File: src/rtl/if_fetch_unit_pkg.sv
// Shared definitions for the instruction fetch unit: state encoding, NOP word, reset PC.
package if_fetch_unit_pkg;

  localparam int unsigned XLEN = 32;

  localparam logic [XLEN-1:0] NOP          = 32'h0000_0000;
  localparam logic [XLEN-1:0] RESET_PC_DEF = 32'h0040_0000;

  typedef enum logic {
    FETCH = 1'b0,
    HOLD  = 1'b1
  } fetch_state_e;

endpackage : if_fetch_unit_pkg

File: src/rtl/if_fetch_unit_if.sv
// Fetch unit bus: pipeline control, instruction-memory handshake and decode-side outputs.
interface if_fetch_unit_if
  import if_fetch_unit_pkg::*;
#(
  parameter int unsigned N = XLEN
);
  logic         stall;
  logic         redirect_valid;
  logic [N-1:0] redirect_pc;
  logic         imem_req;
  logic [N-1:0] imem_addr;
  logic         imem_ready;
  logic [N-1:0] imem_rdata;
  logic [N-1:0] PC_4;
  logic [N-1:0] Instruction;
  logic         fetch_valid;

  // Fetch unit side
  modport master (
    input  stall, redirect_valid, redirect_pc, imem_ready, imem_rdata,
    output imem_req, imem_addr, PC_4, Instruction, fetch_valid
  );

  // Pipeline / memory side
  modport slave (
    output stall, redirect_valid, redirect_pc, imem_ready, imem_rdata,
    input  imem_req, imem_addr, PC_4, Instruction, fetch_valid
  );
endinterface : if_fetch_unit_if

File: src/rtl/if_fetch_unit_pc_reg.sv
// Program counter register: async active-low reset to RESET_PC, negedge-clocked load.
module pc_reg
  import if_fetch_unit_pkg::*;
#(
  parameter int unsigned   N        = XLEN,
  parameter logic [N-1:0]  RESET_PC = N'(RESET_PC_DEF)
) (
  input  logic         clk,
  input  logic         reset,
  input  logic         ld_en_i,
  input  logic [N-1:0] ld_val_i,
  output logic [N-1:0] pc_o
);

  logic [N-1:0] pc_q;

  always_ff @(negedge clk or negedge reset) begin
    if (!reset) begin
      pc_q <= RESET_PC;
    end else if (ld_en_i) begin
      pc_q <= ld_val_i;
    end
  end

  assign pc_o = pc_q;

endmodule : pc_reg

File: src/rtl/if_fetch_unit.sv
// Instruction fetch stage with a one-entry hold buffer for decode stalls.
// Optional macro IF_FETCH_FLUSH_EN: a redirect also squashes the presented instruction.
module if_fetch_unit
  import if_fetch_unit_pkg::*;
#(
  parameter int unsigned  N        = XLEN,
  parameter logic [N-1:0] RESET_PC = N'(RESET_PC_DEF)
) (
  input  logic              clk,
  input  logic              reset,
  if_fetch_unit_if.master   bus
);

  fetch_state_e state_q, state_d;

  logic [N-1:0] pc;
  logic [N-1:0] pc_plus4;
  logic         pc_ld_en;
  logic [N-1:0] pc_ld_val;

  logic [N-1:0] hold_instr_q, hold_instr_d;
  logic [N-1:0] hold_pc4_q,   hold_pc4_d;
  logic [N-1:0] instr_q,      instr_d;
  logic [N-1:0] pc4_q,        pc4_d;
  logic         valid_q,      valid_d;

  // Redirect targets are forced word-aligned; the dropped offset bits are intentionally ignored
  logic unused_redirect_lsb;
  assign unused_redirect_lsb = ^bus.redirect_pc[1:0];

  assign pc_plus4 = pc + N'(4);

  pc_reg #(
    .N        (N),
    .RESET_PC (RESET_PC)
  ) u_pc_reg (
    .clk      (clk),
    .reset    (reset),
    .ld_en_i  (pc_ld_en),
    .ld_val_i (pc_ld_val),
    .pc_o     (pc)
  );

  always_ff @(negedge clk or negedge reset) begin
    if (!reset) begin
      state_q      <= FETCH;
      hold_instr_q <= '0;
      hold_pc4_q   <= '0;
      instr_q      <= N'(NOP);
      pc4_q        <= '0;
      valid_q      <= 1'b0;
    end else begin
      state_q      <= state_d;
      hold_instr_q <= hold_instr_d;
      hold_pc4_q   <= hold_pc4_d;
      instr_q      <= instr_d;
      pc4_q        <= pc4_d;
      valid_q      <= valid_d;
    end
  end

  // Next-state: redirect wins over stall and memory completion
  always_comb begin
    state_d      = state_q;
    hold_instr_d = hold_instr_q;
    hold_pc4_d   = hold_pc4_q;
    instr_d      = instr_q;
    pc4_d        = pc4_q;
    valid_d      = valid_q;
    pc_ld_en     = 1'b0;
    pc_ld_val    = pc_plus4;

    if (bus.redirect_valid) begin
      pc_ld_en     = 1'b1;
      pc_ld_val    = {bus.redirect_pc[N-1:2], 2'b00};
      state_d      = FETCH;
      hold_instr_d = '0;
      hold_pc4_d   = '0;
`ifdef IF_FETCH_FLUSH_EN
      instr_d      = N'(NOP);
      valid_d      = 1'b0;
`endif
    end else begin
      unique case (state_q)
        FETCH: begin
          if (bus.imem_ready) begin
            pc_ld_en = 1'b1;
            if (bus.stall) begin
              hold_instr_d = bus.imem_rdata;
              hold_pc4_d   = pc_plus4;
              state_d      = HOLD;
            end else begin
              instr_d = bus.imem_rdata;
              pc4_d   = pc_plus4;
              valid_d = 1'b1;
            end
          end else if (!bus.stall) begin
            instr_d = N'(NOP);
            valid_d = 1'b0;
          end
        end
        HOLD: begin
          if (!bus.stall) begin
            instr_d = hold_instr_q;
            pc4_d   = hold_pc4_q;
            valid_d = 1'b1;
            state_d = FETCH;
          end
        end
        default: state_d = FETCH;
      endcase
    end
  end

  assign bus.imem_req    = (state_q == FETCH);
  assign bus.imem_addr   = pc;
  assign bus.Instruction = instr_q;
  assign bus.PC_4        = pc4_q;
  assign bus.fetch_valid = valid_q;

endmodule : if_fetch_unit

File: src/flat_wrapper.sv
// flat-port wrapper written by rule: the top's interface ports become plain ports
module if_fetch_unit_flat import if_fetch_unit_pkg::*;
#(
  parameter int unsigned  N        = XLEN,
  parameter logic [N-1:0] RESET_PC = N'(RESET_PC_DEF)
)
  (clk, reset, bus_stall, bus_redirect_valid, bus_redirect_pc, bus_imem_ready, bus_imem_rdata, bus_imem_req, bus_imem_addr, bus_PC_4, bus_Instruction, bus_fetch_valid);
  if_fetch_unit_if #(.N(N)) bus_i ();
  input  logic clk;
  input  logic reset;
  input wire logic [$bits(bus_i.stall)-1:0] bus_stall;
  input wire logic [$bits(bus_i.redirect_valid)-1:0] bus_redirect_valid;
  input wire logic [$bits(bus_i.redirect_pc)-1:0] bus_redirect_pc;
  input wire logic [$bits(bus_i.imem_ready)-1:0] bus_imem_ready;
  input wire logic [$bits(bus_i.imem_rdata)-1:0] bus_imem_rdata;
  output wire logic [$bits(bus_i.imem_req)-1:0] bus_imem_req;
  output wire logic [$bits(bus_i.imem_addr)-1:0] bus_imem_addr;
  output wire logic [$bits(bus_i.PC_4)-1:0] bus_PC_4;
  output wire logic [$bits(bus_i.Instruction)-1:0] bus_Instruction;
  output wire logic [$bits(bus_i.fetch_valid)-1:0] bus_fetch_valid;
  assign bus_i.stall = bus_stall;
  assign bus_i.redirect_valid = bus_redirect_valid;
  assign bus_i.redirect_pc = bus_redirect_pc;
  assign bus_i.imem_ready = bus_imem_ready;
  assign bus_i.imem_rdata = bus_imem_rdata;
  assign bus_imem_req = bus_i.imem_req;
  assign bus_imem_addr = bus_i.imem_addr;
  assign bus_PC_4 = bus_i.PC_4;
  assign bus_Instruction = bus_i.Instruction;
  assign bus_fetch_valid = bus_i.fetch_valid;
  if_fetch_unit #(.N(N), .RESET_PC(RESET_PC)) u_core (.clk(clk), .reset(reset), .bus(bus_i));
endmodule
File: config.mk
export PLATFORM = asap7
export DESIGN_NAME = if_fetch_unit_flat
export DESIGN_NICKNAME = d
export VERILOG_FILES = /design/src/rtl/if_fetch_unit_pkg.sv /design/src/rtl/if_fetch_unit_if.sv /design/src/rtl/if_fetch_unit_pc_reg.sv /design/src/rtl/if_fetch_unit.sv /design/src/flat_wrapper.sv
export SDC_FILE = /design/constraint.sdc
export NUM_CORES = 1
export LEC_CHECK = 0
export ABC_AREA = 0
export BUFFER_PORTS_ARGS = -buffer_cell BUFx2_ASAP7_75t_R
export CAP_MARGIN = 20
export CORE_ASPECT_RATIO = 1.4
export CORE_MARGIN = 0.5
export CORE_UTILIZATION = 50
export CORNER = TC
export CTS_CLUSTER_SIZE = 24
export DETAILED_ROUTE_END_ITERATION = 6
export GPL_TIMING_DRIVEN = 1
export PLACE_DENSITY = 0.77
export SYNTH_ARGS = -nofsm -noshare
export SYNTH_HDL_FRONTEND = slang
export SYNTH_SLANG_ARGS = --single-unit
File: constraint.sdc
# times in ps, capacitances in fF
create_clock -name clk -period 330 [get_ports clk]
set_clock_uncertainty 15 [all_clocks]
set_input_delay 49.5 -clock clk [delete_from_list [all_inputs] [get_ports clk]]
set_output_delay 49.5 -clock clk [all_outputs]
set_load 10 [all_outputs]
==> results.md, run 1 <==
- In this run the number of H-tree levels came out at 4.
- The maximum buffer depth of the clock tree is 2.
- The clock-pin slew reported for the worst setup and hold paths after clock tree synthesis is approximately 18 ps.
- From synthesis to final layout, the design area changed by 57.0%.
- The final setup slack of the worst path is -116 ps.
- The required time of the worst setup path is 266 ps.
- The worst setup path is captured at an output pin.
- The die covers roughly 270 um2.
- The worst reg-to-reg setup slack is -43 ps.
- The number of antenna diodes in the final layout is 0.
- The max-slew violation total from the final report is 0.
- The final reports fail on negative setup slack.
- The number of distinct library cells after synthesis is 32.
- After floorplanning, the core was divided into 67 placement rows.
- Buffers placed on the I/O ports in this run total about 160.
- Across every metal layer, demand over resource in global routing totals 14.4%.
- The biggest area contributor in the post-synthesis netlist is DFFASRHQNx1.
- After floorplanning, the core was sized to cover between 200 and 250 um2.
- In this run, the combinational gates consume 35.7% of the power.
- The power per cell area is approximately 11000 nW/um2.
- The switching power of the nets is 0.000857 W.
- The final HPWL from detailed placement is 1950 um.
- Ranked by total cell area, the synthesized netlist is headed by DFFASRHQNx1 50%, INVx1 5.5%, AO221x1 4.7%, XNOR2x2 4.6%, AO22x1 4.4%.
- The hold violation total from the final report is 0.
- The mean area per synthesized cell is 0.149 um2.
- The initial cell density of the core is 50.8%.
- The number of buffers created by CTS is 17.
- The leakage power of the design is between 150 and 200 nW.
- The worst hold path begins at u_core.hold_pc4_q[16].
- The capture instance of the worst register-to-register path is u_core.u_pc_reg.pc_o[17].
- The TritonCTS clock tree is built.
- Sequential elements use 50.3% of the synthesized area.
- Along the worst hold path, the cell count comes to 1.
- The routed wire length per instance is 1.97 um.
- The total of endpoints with negative setup slack in the final report is 169.
- The root buffer selected by CTS is BUFx4.
- The final wirelength is about 3300 um.
- In this run the biggest area consumer among cell types represents 50.3% of the synthesized area.
- In this run the worst path has a maximum fanout of 2.
- The worst-case vdd ir drop is 0.00403 V.
- On the worst path, the slowest cell contributes a delay of between 60 and 70 ps.
- For hold timing, the worst endpoint is u_core.hold_pc4_q[16].
- The congestion estimate from routability-driven global placement came to 0.548.
- The worst setup path category is register to output pin.
- Using the TritonRoute via totals, the vias-per-cell ratio works out to 6.66.
- In the final layout, the share of cells above drive strength 1 is 47.1%.
- The tightest slew margin relative to the limit is around 67%.
- The share of total power dissipated in sequential elements is 25.9%.
- The critical path goes through INVx2, BUFx6f.
- For this run, the number of Yosys warnings is 1.
- The internal power consumption is 0.00129 W.
- The critical path data arrival time is 382 ps.
- The die height is 19.3 um.
- The clock net sink count is between 150 and 200.
- The switching share of total power is 39.9%.
- Synthesis handed over a netlist of about 800 instances.
- The number of nets in the final layout is 1582.
- Synthesis inferred 158 register bits.
- The filler cells instantiated in the layout total 940.
- Of the total power, the clock network draws 38.5%.
- Entering global routing, the biggest net connects 47 pins.
- Once layout is complete, the utilization of the core stands at 79.7%.
- The class of the most critical hold timing path is register to register.
- The total number of vias is approximately 11000.
- The netlist area before placement is ~120 um2.
- Setup repair after global routing could not meet its margin everywhere.
- The pre-antenna-repair detailed-routing pass consisted of 4 iterations.
- The number of DRC markers in iteration 0 is 241.
- The residual DRC count is 0.
- The worst setup path is launched from a register.
- The run finished, with violations left.
- The remaining global-route overflow is 0.
- The I/O pin count is about 170.
- At the pin with the least slew margin, the transition time is 105 ps.
- The via count of the first global-routing pass came to ~11000.
- The clock reaches the later pin of the worst-skew pair after 102 ps.
- The tool flagged a number of max-cap violations equal to 0.
- The wire length of the first global-routing pass is approximately 5000 um.
- The logic depth of the worst register-to-register path is 8.
- In the final timing run, aggregate negative setup slack is -11346 ps.
- In this run the critical register-to-register path is launched from u_core.u_pc_reg.pc_o[5].
- The slowest cell on the critical path is DFFASRHQNx1.
- Once detail routing completed, the nets flagged for antenna violations numbered 0.
- The width of the die is approximately 14 um.
==> cells in the mapped netlist <==
master,n
AND2x2,25
AND3x1,28
AND4x1,5
AO21x1,52
AO221x1,38
AO22x1,40
AO31x2,1
AO32x1,4
AOI21x1,8
AOI221x1,2
AOI22x1,1
BUFx2,57
BUFx3,2
BUFx6f,2
DFFASRHQNx1,158
INVx1,150
NAND2x1,16
NOR2x1,7
NOR3x1,4
OA211x2,12
OA21x2,50
OA22x2,6
OAI21x1,17
OAI22x1,7
OR2x2,9
OR3x1,34
OR4x1,18
OR5x1,8
TIEHIx1,1
TIELOx1,1
XNOR2x1,1
XNOR2x2,34
==> how the worst max path moves through the flow <==
stage	from	slack (ps)	cells after the start	endpoint
2_1_floorplan	bus_imem_ready	-53	6	u_core.hold_pc4_q[12]
3_3_place_gp	bus_imem_ready	-91	6	u_core.u_pc_reg.pc_o[3]
3_5_place_dp	bus_imem_ready	-95	6	u_core.u_pc_reg.pc_o[23]
4_1_cts	u_core.u_pc_reg.pc_o[14]	-110	2	bus_imem_addr[14]
5_1_grt	u_core.u_pc_reg.pc_o[15]	-123	2	bus_imem_addr[15]
6_report	u_core.u_pc_reg.pc_o[15]	-116	2	bus_imem_addr[15]
==> per-layer routing <==
layer | track usage (%) | part of all wire [%] | up-vias | wire (um)
M1 | - | - | 3988 | -
M2 | 28.3 | 29 | 5825 | 960
M3 | 31.2 | 54 | 1027 | 1770
M4 | 4.53 | 12 | 207 | 394
M5 | 6.31 | 4.4 | 0 | 144
M6 | 0 | 0 | 0 | 0
M7 | 0 | 0 | - | 0
==> cells in the final DEF, fill, tap and decap left out, types with 20 or more instances in the layout <==
master	Yosys	final
INVx1	150	211
AND3x1	28	28
TIEHIx1	1	158
INVx2	0	70
DFFASRHQNx1	158	158
AO22x1	40	38
XNOR2x2	34	34
AO221x1	38	38
BUFx6f	2	126
BUFx2	57	65
INVx3	0	28
BUFx3	2	246
OR3x1	34	31
OA21x2	50	50
AO21x1	52	52
AND2x2	25	20
==> flip-flops by register name (all words and copies together) (netlist names) <==
| name | flops |
|---|---|
| u_core.hold_instr_q | 32 |
| u_core.bus.PC_4 | 31 |
| u_core.u_pc_reg.pc_o | 30 |
| u_core.bus.fetch_valid | 1 |
| u_core.bus.Instruction | 32 |
| u_core.state_q | 1 |
| u_core.hold_pc4_q | 31 |
==> metrics by stage <==
step	hold slack, ps	total power, W	setup WS (ps)	std cells	area, um2
floorplan	39.2	0.00109	-53.3	956	130
global placement	40.9	0.00127	-90.6	1360	156
detailed placement	41.3	0.00127	-94.9	1360	156
CTS	40.9	0.00211	-110	1621	183
global route	42.0	0.00222	-123	1659	187
finish	41.7	0.00215	-116	1659	187
==> cells by family after synthesis <==
kind of cell	Yosys count	synth area share [%]
flops	158	50.3
buf+inv	211	9.39
xor+xnor	35	4.73
other cells	2	0.0735
simple gates	154	12.0
compound gates	238	23.4
==> repair_timing <==
item                                    CTS  global route
gates cloned                              4             0
pin swaps                                54            36
setup buffers                            70            41
hold buffers                              0             0
resized for setup                       308            13
endpoints found under the setup margin  153           169
==> worst max-delay path: cells and delay by family, from the launching register on <==
family	cells	cell delay [ps]
DFF	1	70
buffers and inverters	2	44
==> power groups by stage <==
stage | sequential [W] | combinational [W] | clock [W]
after global placement | 0.000562 | 0.000594 | 0.000109
final | 0.000556 | 0.000766 | 0.000827
after floorplan | 0.000564 | 0.000414 | 0.000109
after CTS | 0.000555 | 0.000732 | 0.000818
after detailed placement | 0.000563 | 0.000597 | 0.000109
after global routing | 0.000558 | 0.000787 | 0.000876
==> cell type report <==
type                    count  area (um2)  area share, %
clock buffers              22        5.09           2.72
clock inverters           167        7.87           4.21
inverters                 149        8.38           4.49
multi-input cells         428        49.1           26.3
flip-flops and latches    158        59.9           32.0
well taps                 134        3.91           2.09
tie cells                 160        7.00           3.74
repair buffers            441        45.7           24.4
(Power assumes the default switching activity.)
==> run 2, diff against run 1 <==
CORE_UTILIZATION = 45   (was 50)
PLACE_DENSITY = 0.7   (was 0.77)
SYNTH_HIERARCHICAL = 1   (was unset)
SYNTH_MINIMUM_KEEP_SIZE = 0   (was unset)
==> results.md, run 2 <==
- The most common cell after layout, fill and taps aside was BUFx3 (unchanged).
- The post-detailed-route count of antenna-violating nets came to 0 (unchanged).
- The row count was 74 (was 67).
- The synthesized instance count came to 924 (was 798).
- The max-slew violation total from the final report is 0 (unchanged).
- The final wirelength came to 3590 um (was 3270 um).
- The most frequent cell after synthesis is INVx1 (was DFFASRHQNx1).
- The number of antenna repair diodes was 0 (unchanged).
- The clock latency at the later pin of the worst-skew pair is 101 ps (was 102 ps).
- The largest fanout on the critical path is 2 (unchanged).
- The die height is 21.2 um (was 19.3 um).
- The post-synthesis cell type with the largest combined area is DFFASRHQNx1 (unchanged).
- The floorplan core area is 287 um2 (was 234 um2).
- The final estimated routing congestion in global placement was 0.546 (was 0.548).
- The instance area at placement came to 171 um2 (was 156 um2).
- The layout cell share with drive strength beyond 1 is 52.0% (was 47.1%).
- The netlist area before placement is 131 um2 (was 119 um2).
- The max-cap check violation count came to 0 (unchanged).
- The maximum buffer depth of the clock tree is 2 (unchanged).
- The startpoint type of the worst setup path is a register (unchanged).
- The post-route M2 wirelength is 1110 um (was 960 um).
- Synth cell count leaders: 184 x INVx1, 162 x DFFASRHQNx1, 82 x OA21x2 (was 158 x DFFASRHQNx1, 150 x INVx1, 57 x BUFx2).
- The sequential area share after synthesis is 46.8% (was 50.3%).
- The M4 routed wirelength came to 364 um (was 394 um).
- The amount of wire on M3 after detailed routing is 1980 um (was 1770 um).
- Violated checks: negative setup slack (unchanged).
- The power per cell area is 13000 nW/um2 (was 11500 nW/um2).
- The clock net sink count is 162 (was 158).
- The total number of vias is 11900 (was 11000).
- The top cell type's share of synthesized area came to 46.8% (was 50.3%).
- The initial cell density of the core is 45.7% (was 50.8%).
- The total of endpoints with negative setup slack in the final report is 178 (was 169).
- The final setup slack of the worst path was -111 ps (was -116 ps).
- The final-layout fill cell count is 1389 (was 940).
- Commonest non-fill, non-tap cells in the layout: 254 x BUFx3, 226 x INVx1, 162 x DFFASRHQNx1, 162 x TIEHIx1, 149 x BUFx6f (was 246 x BUFx3, 211 x INVx1, 158 x DFFASRHQNx1, 158 x TIEHIx1, 126 x BUFx6f).
- The hold violation total from the final report is 0 (unchanged).
- The signed area change from the synthesized netlist to the final layout came to 58.8% (was 57.0%).
- The H-tree level count was 4 (unchanged).
- The quantity of I/O buffers inserted on ports is 164 (was 162).
- The routed wire length per instance came to 1.95 um (was 1.97 um).
- The required time of the worst setup path is 266 ps (about the same).
- The leakage power of the design was 170 nW (was 150 nW).
- The I/O pin count is 167 (unchanged).
- The proportion of synthesized flip-flops having asynchronous set or reset is 100% (unchanged).
- RSZ-0062 raised after global routing: yes (unchanged).
- The synthesis warning total was 34 (was 1).
- The wire length of the first global-routing pass is 5500 um (was 4960 um).
- The dominant synthesized flop cell is DFFASRHQNx1 (unchanged).
- Run status: finished with violations (unchanged).
- The number of buffers created by CTS is 17 (unchanged).
- The number of storage elements in the synthesis netlist is 162 (was 158).
- The tightest slew margin relative to the limit is 64.7% (was 67.2%).
- The summed area of non-filler cells in the final layout is 208 um2 (was 187 um2).
- The clock-pin slew reported for the worst setup and hold paths after clock tree synthesis is 14 ps (was 18 ps).
- The number of distinct library cells after synthesis is 38 (was 32).
- The number of nets in the final layout is 1747 (was 1582).
- The die outline area is 327 um2 (was 270 um2).
- The critical path launch point is u_core/u_pc_reg/pc_o[2] (was u_core.u_pc_reg.pc_o[15]).
- The critical path data arrival time was 376 ps (was 382 ps).
- The area of the multi-input gates came to 60.7 um2 (was 49.1 um2).
- The TritonCTS clock tree is built (unchanged).
- The start point of the worst hold path is u_core/hold_pc4_q[10] (was u_core.hold_pc4_q[16]).
- The detailed-router iteration count before antenna repair is 7 (was 4).
- The via count normalized by instance count is 6.48 (was 6.66).
- The critical path endpoint category is an output pin (unchanged).
- The worst setup path category was register to output pin (unchanged).
- The final HPWL from detailed placement is 2290 um (was 1950 um).
- The worst slack after detailed placement came to -98.2 ps (was -94.9 ps).
- Most area-consuming cells after synthesis: DFFASRHQNx1 47%, OA21x2 6.4%, INVx1 6.1%, AO21x1 5.1%, NAND2x1 4.4% (was DFFASRHQNx1 50%, INVx1 5.5%, AO221x1 4.7%, XNOR2x2 4.6%, AO22x1 4.4%).
- The width of the die is 15.4 um (was 14.0 um).
- The launch point of the worst reg-to-reg path is u_core/u_pc_reg/pc_o[2] (was u_core.u_pc_reg.pc_o[5]).
- The remaining global-route overflow is 0 (unchanged).
- The via count of the first global-routing pass is 11600 (was 10900).
- The all-layer global routing usage is 13.0% (was 14.4%).
- The register cell area after layout is 61.4 um2 (was 59.9 um2).
- The number of DRC markers in iteration 0 is 267 (was 241).
- The worst-case vdd ir drop is 0.00393 V (was 0.00403 V).
- The root buffer selected by CTS is BUFx4 (unchanged).
- The residual DRC count is 0 (unchanged).
- The largest net degree at the start of global routing is 54 (was 47).
- The slew at the pin closest to its max-slew limit is 113 ps (was 105 ps).
- The mean area per synthesized cell came to 0.142 um2 (was 0.149 um2).
- The class of the most critical hold timing path is register to register (unchanged).
==> run 2: cell types whose count changed after synthesis, moves of 15 or more <==
cell / previous run / this run
INVx1: 150 / 184
XNOR2x2: 34 / 15
NAND2x1: 16 / 66
AO22x1: 40 / 1
OR3x1: 34 / 3
AO21x1: 52 / 77
OA211x2: 12 / 41
OR4x1: 18 / 3
OA21x2: 50 / 82
==> run 2: cell type report <==
cell class,instances,area share [%]
clock buffer,28,3.37
clock inverter,166,3.54
inverter,182,4.75
multi-input combinational,514,29.1
sequential,162,29.5
tap,148,2.07
tie,162,3.40
timing repair buffer,477,24.2
==> run 2: logic make-up (layout without fill, tap and decap cells) <==
family,after synthesis,after routing,synth area share [%]
AND/OR/NAND/NOR,193,194,14.1
other,2,162,0.0667
XOR/XNOR,20,20,2.46
buffers and inverters,247,853,10.4
flip-flops,162,162,46.8
AO/OA/AOI/OAI,300,300,26.2
==> run 2: path summary, 6_finish.rpt <==
kind	slack (ps)	cells past startpoint	to
max	-111	2	bus_imem_addr[2]
min	41	1	u_core/hold_pc4_q[10]
max reg2reg	-67	12	u_core/u_pc_reg/pc_o[31]
min reg2reg	41	1	u_core/hold_pc4_q[10]
max in group asynchronous	114	3	u_core/u_pc_reg/pc_o[16]
min in group asynchronous	102	1	u_core/u_pc_reg/pc_o[0]
==> run 2: critical path, cell delays in order, from the launching register on <==
cell and delay (ps):
DFFASRHQNx1 67, INVx3 17, BUFx6f 25
==> run 2: power by group <==
part           switching [W]  total [W]  internal, W
Clock               0.000403   0.000947     0.000544
Combinational       0.000586    0.00112     0.000532
Sequential         0.0000587   0.000640     0.000582
==> run 2: what timing repair did <==
| action | in CTS | in global routing |
|---|---|---|
| endpoints found under the hold margin | 0 | 0 |
| cloned | 1 | 0 |
| resized for setup | 376 | 13 |
| setup endpoints to repair | 128 | 167 |
| hold buffers | 0 | 0 |
| setup buffers | 83 | 54 |
| pin swaps | 60 | 27 |
==> run 2: per-layer routing <==
layer	track usage [%]	share of wire (%)	vias to the layer above
M5	5.44	3.7	0
M1	-	-	4445
M7	0	0	-
M6	0	0	0
M3	28.0	55	907
M4	4.39	10	189
M2	26.0	31	6379
==> run 2: through the flow <==
stage                     setup TNS (ps)  hold WS, ps  total power (W)  util [%]  cells
final                             -12388         40.6          0.00271      72.6   1839
after CTS                         -10546         40.9          0.00264      70.7   1785
after global placement            -13995         41.0          0.00161      59.5   1515
after detailed placement          -14235         41.3          0.00161      59.5   1515
after floorplan                    -5394         39.2          0.00137         -   1084
after global routing              -13833         43.1          0.00280      72.6   1839
==> run 3, diff against run 2 <==
PLACE_DENSITY = 0.67   (was 0.7)
clock period = 540 ps   (was 330 ps; I/O delays follow)
==> results.md, run 3 (synthesis results as in run 2) <==
- RSZ-0062 raised after global routing: yes (unchanged).
- The width of the die is 15.4 um (unchanged).
- The layout cell share with drive strength beyond 1 is 40.0% (was 52.0%).
- The overall power is 0.00147 W (was 0.00271 W).
- The number of buffers created by CTS is 17 (unchanged).
- The worst-case vdd ir drop was 0.00277 V (was 0.00393 V).
- The via count normalized by instance count came to 6.57 (was 6.48).
- The clock net sink count came to 162 (unchanged).
- The final HPWL from detailed placement is 2170 um (was 2290 um).
- The via count of the first global-routing pass is 10800 (was 11600).
- The max-cap check violation count was 0 (unchanged).
- The class of the most critical hold timing path is register to register (unchanged).
- The tightest slew margin relative to the limit is 60.2% (was 64.7%).
- The worst setup path category is register to output pin (unchanged).
- The TritonCTS clock tree is built (unchanged).
- The wire length of the first global-routing pass is 5010 um (was 5500 um).
- The routed wire length per instance is 1.88 um (was 1.95 um).
- The detailed-router iteration count before antenna repair is 4 (was 7).
- The clock latency at the later pin of the worst-skew pair came to 99 ps (was 101 ps).
- The number of antenna repair diodes is 0 (unchanged).
- The number of DRC markers in iteration 0 was 223 (was 267).
- The post-detailed-route count of antenna-violating nets came to 0 (unchanged).
- The share of the core filled with cells is 64.7% (was 72.6%).
- The H-tree level count is 4 (unchanged).
- Violated checks: negative setup slack (unchanged).
- The critical path endpoint category is an output pin (unchanged).
- The leakage power of the design came to 138 nW (was 170 nW).
- The most common cell after layout, fill and taps aside was INVx1 (was BUFx3).
- The remaining global-route overflow came to 0 (unchanged).
- The slew at the pin closest to its max-slew limit is 127 ps (was 113 ps).
- The I/O pin count is 167 (unchanged).
- The die outline area is 327 um2 (unchanged).
- The row count is 74 (unchanged).
- The number of buffers added to fix hold violations after cts is 0 (unchanged).
- The floorplan core area is 287 um2 (unchanged).
- The power per cell area is 7910 nW/um2 (was 13000 nW/um2).
- The most congested layer reported by global routing is M3 (unchanged).
- The final setup slack of the worst path is -33.5 ps (was -111 ps).
- The final estimated routing congestion in global placement is 0.544 (was 0.546).
- The total of endpoints with negative setup slack in the final report was 98 (was 178).
- Commonest non-fill, non-tap cells in the layout: 279 x INVx1, 162 x DFFASRHQNx1, 162 x TIEHIx1 (was 254 x BUFx3, 226 x INVx1, 162 x DFFASRHQNx1, 162 x TIEHIx1, 149 x BUFx6f).
- The startpoint type of the worst setup path is a register (unchanged).
- The maximum buffer depth of the clock tree came to 2 (unchanged).
- The initial cell density of the core came to 45.7% (unchanged).
- The all-layer global routing usage is 11.9% (was 13.0%).
- The root buffer selected by CTS is BUFx4 (unchanged).
- The required time of the worst setup path is 444 ps (was 266 ps).
- The final wirelength is 3160 um (was 3590 um).
- The non-filler instance count after layout is 1685 (was 1839).
- The quantity of I/O buffers inserted on ports is 164 (unchanged).
- The critical path data arrival time is 478 ps (was 376 ps).
- The largest net degree at the start of global routing is 45 (was 54).
- The signed area change from the synthesized netlist to the final layout came to 41.6% (was 58.8%).
- The total number of vias is 11100 (was 11900).
- The die height came to 21.2 um (unchanged).
- The M2 routing resource usage after global routing is 23.5% (was 26.0%).
- The clock-pin slew reported for the worst setup and hold paths after clock tree synthesis came to 12 ps (was 14 ps).
- The residual DRC count is 0 (unchanged).
- The number of nets in the final layout is 1593 (was 1747).
- The hold violation total from the final report is 0 (unchanged).
- The M3 track demand over resource in global routing came to 25.0% (was 28.0%).
- The largest fanout on the critical path is 2 (unchanged).
- Run status: finished with violations (unchanged).
- The M4 usage is 4.49% (was 4.39%).
- The max-slew violation total from the final report is 0 (unchanged).
- The number of placed instances with taps included was 1400 (was 1515).
- The final-layout fill cell count came to 1539 (was 1389).
==> run 3: per-stage QoR <==
step,instance area (um2),hold slack (ps),worst slack [ps],setup TNS (ps)
4_1_cts,183,41.1,-38.9,-2581
3_5_place_dp,156,40.8,-25.9,-1007
3_3_place_gp,156,40.9,-22.2,-867
2_1_floorplan,138,39.2,0.841,0
5_1_grt,186,42.7,-45.5,-3355
6_report,186,41.0,-33.5,-2254
==> run 3: layout make-up <==
class | count | area (um2) | share of cell area, %
Multi-Input combinational cell | 513 | 56.1 | 30.2
Tap cell | 148 | 4.32 | 2.32
Clock inverter | 172 | 7.79 | 4.19
Sequential cell | 162 | 61.4 | 33.1
Clock buffer | 22 | 5.32 | 2.87
Tie cell | 162 | 7.09 | 3.82
Timing Repair Buffer | 324 | 34.7 | 18.7
Inverter | 182 | 8.97 | 4.83
==> run 3: worst paths after layout <==
path | slack [ps] | cells after the start | end | startpoint
max | -34 | 2 | bus_PC_4[30] | u_core/bus.PC_4[30]
min | 41 | 1 | u_core/hold_pc4_q[10] | u_core/hold_pc4_q[10]
max reg2reg | 121 | 11 | u_core/u_pc_reg/pc_o[20] | u_core/u_pc_reg/pc_o[3]
min reg2reg | 41 | 1 | u_core/hold_pc4_q[10] | u_core/hold_pc4_q[10]
max in group asynchronous | 157 | 2 | u_core/u_pc_reg/pc_o[12] | reset
min in group asynchronous | 249 | 1 | u_core/bus.Instruction[2] | reset
==> run 3: worst max-delay path, stage by stage, from the launching register on <==
cell,delay (ps)
DFFASRHQNx1,62
INVx1,20
BUFx6f,26
==> run 3: where the power goes <==
group	switching (W)	internal (W)	total, W
Sequential	0.0000297	0.000355	0.000385
Clock	0.000241	0.000268	0.000509
Combinational	0.000325	0.000250	0.000575
==> run 3: repair_timing <==
action                     in CTS  in global routing
gates resized for setup       331                 30
setup buffers                  65                 28
setup endpoints to repair      98                 98
==> run 3: metal layers <==
layer  up-vias  routed length, um  part of all wire [%]
M1        4135                  -                     -
M2        5968               1060                    33
M3         785               1690                    53
M4         178                300                   9.5
M5           0                118                   3.7
M6           0                  0                     0
M7           -                  0                     0
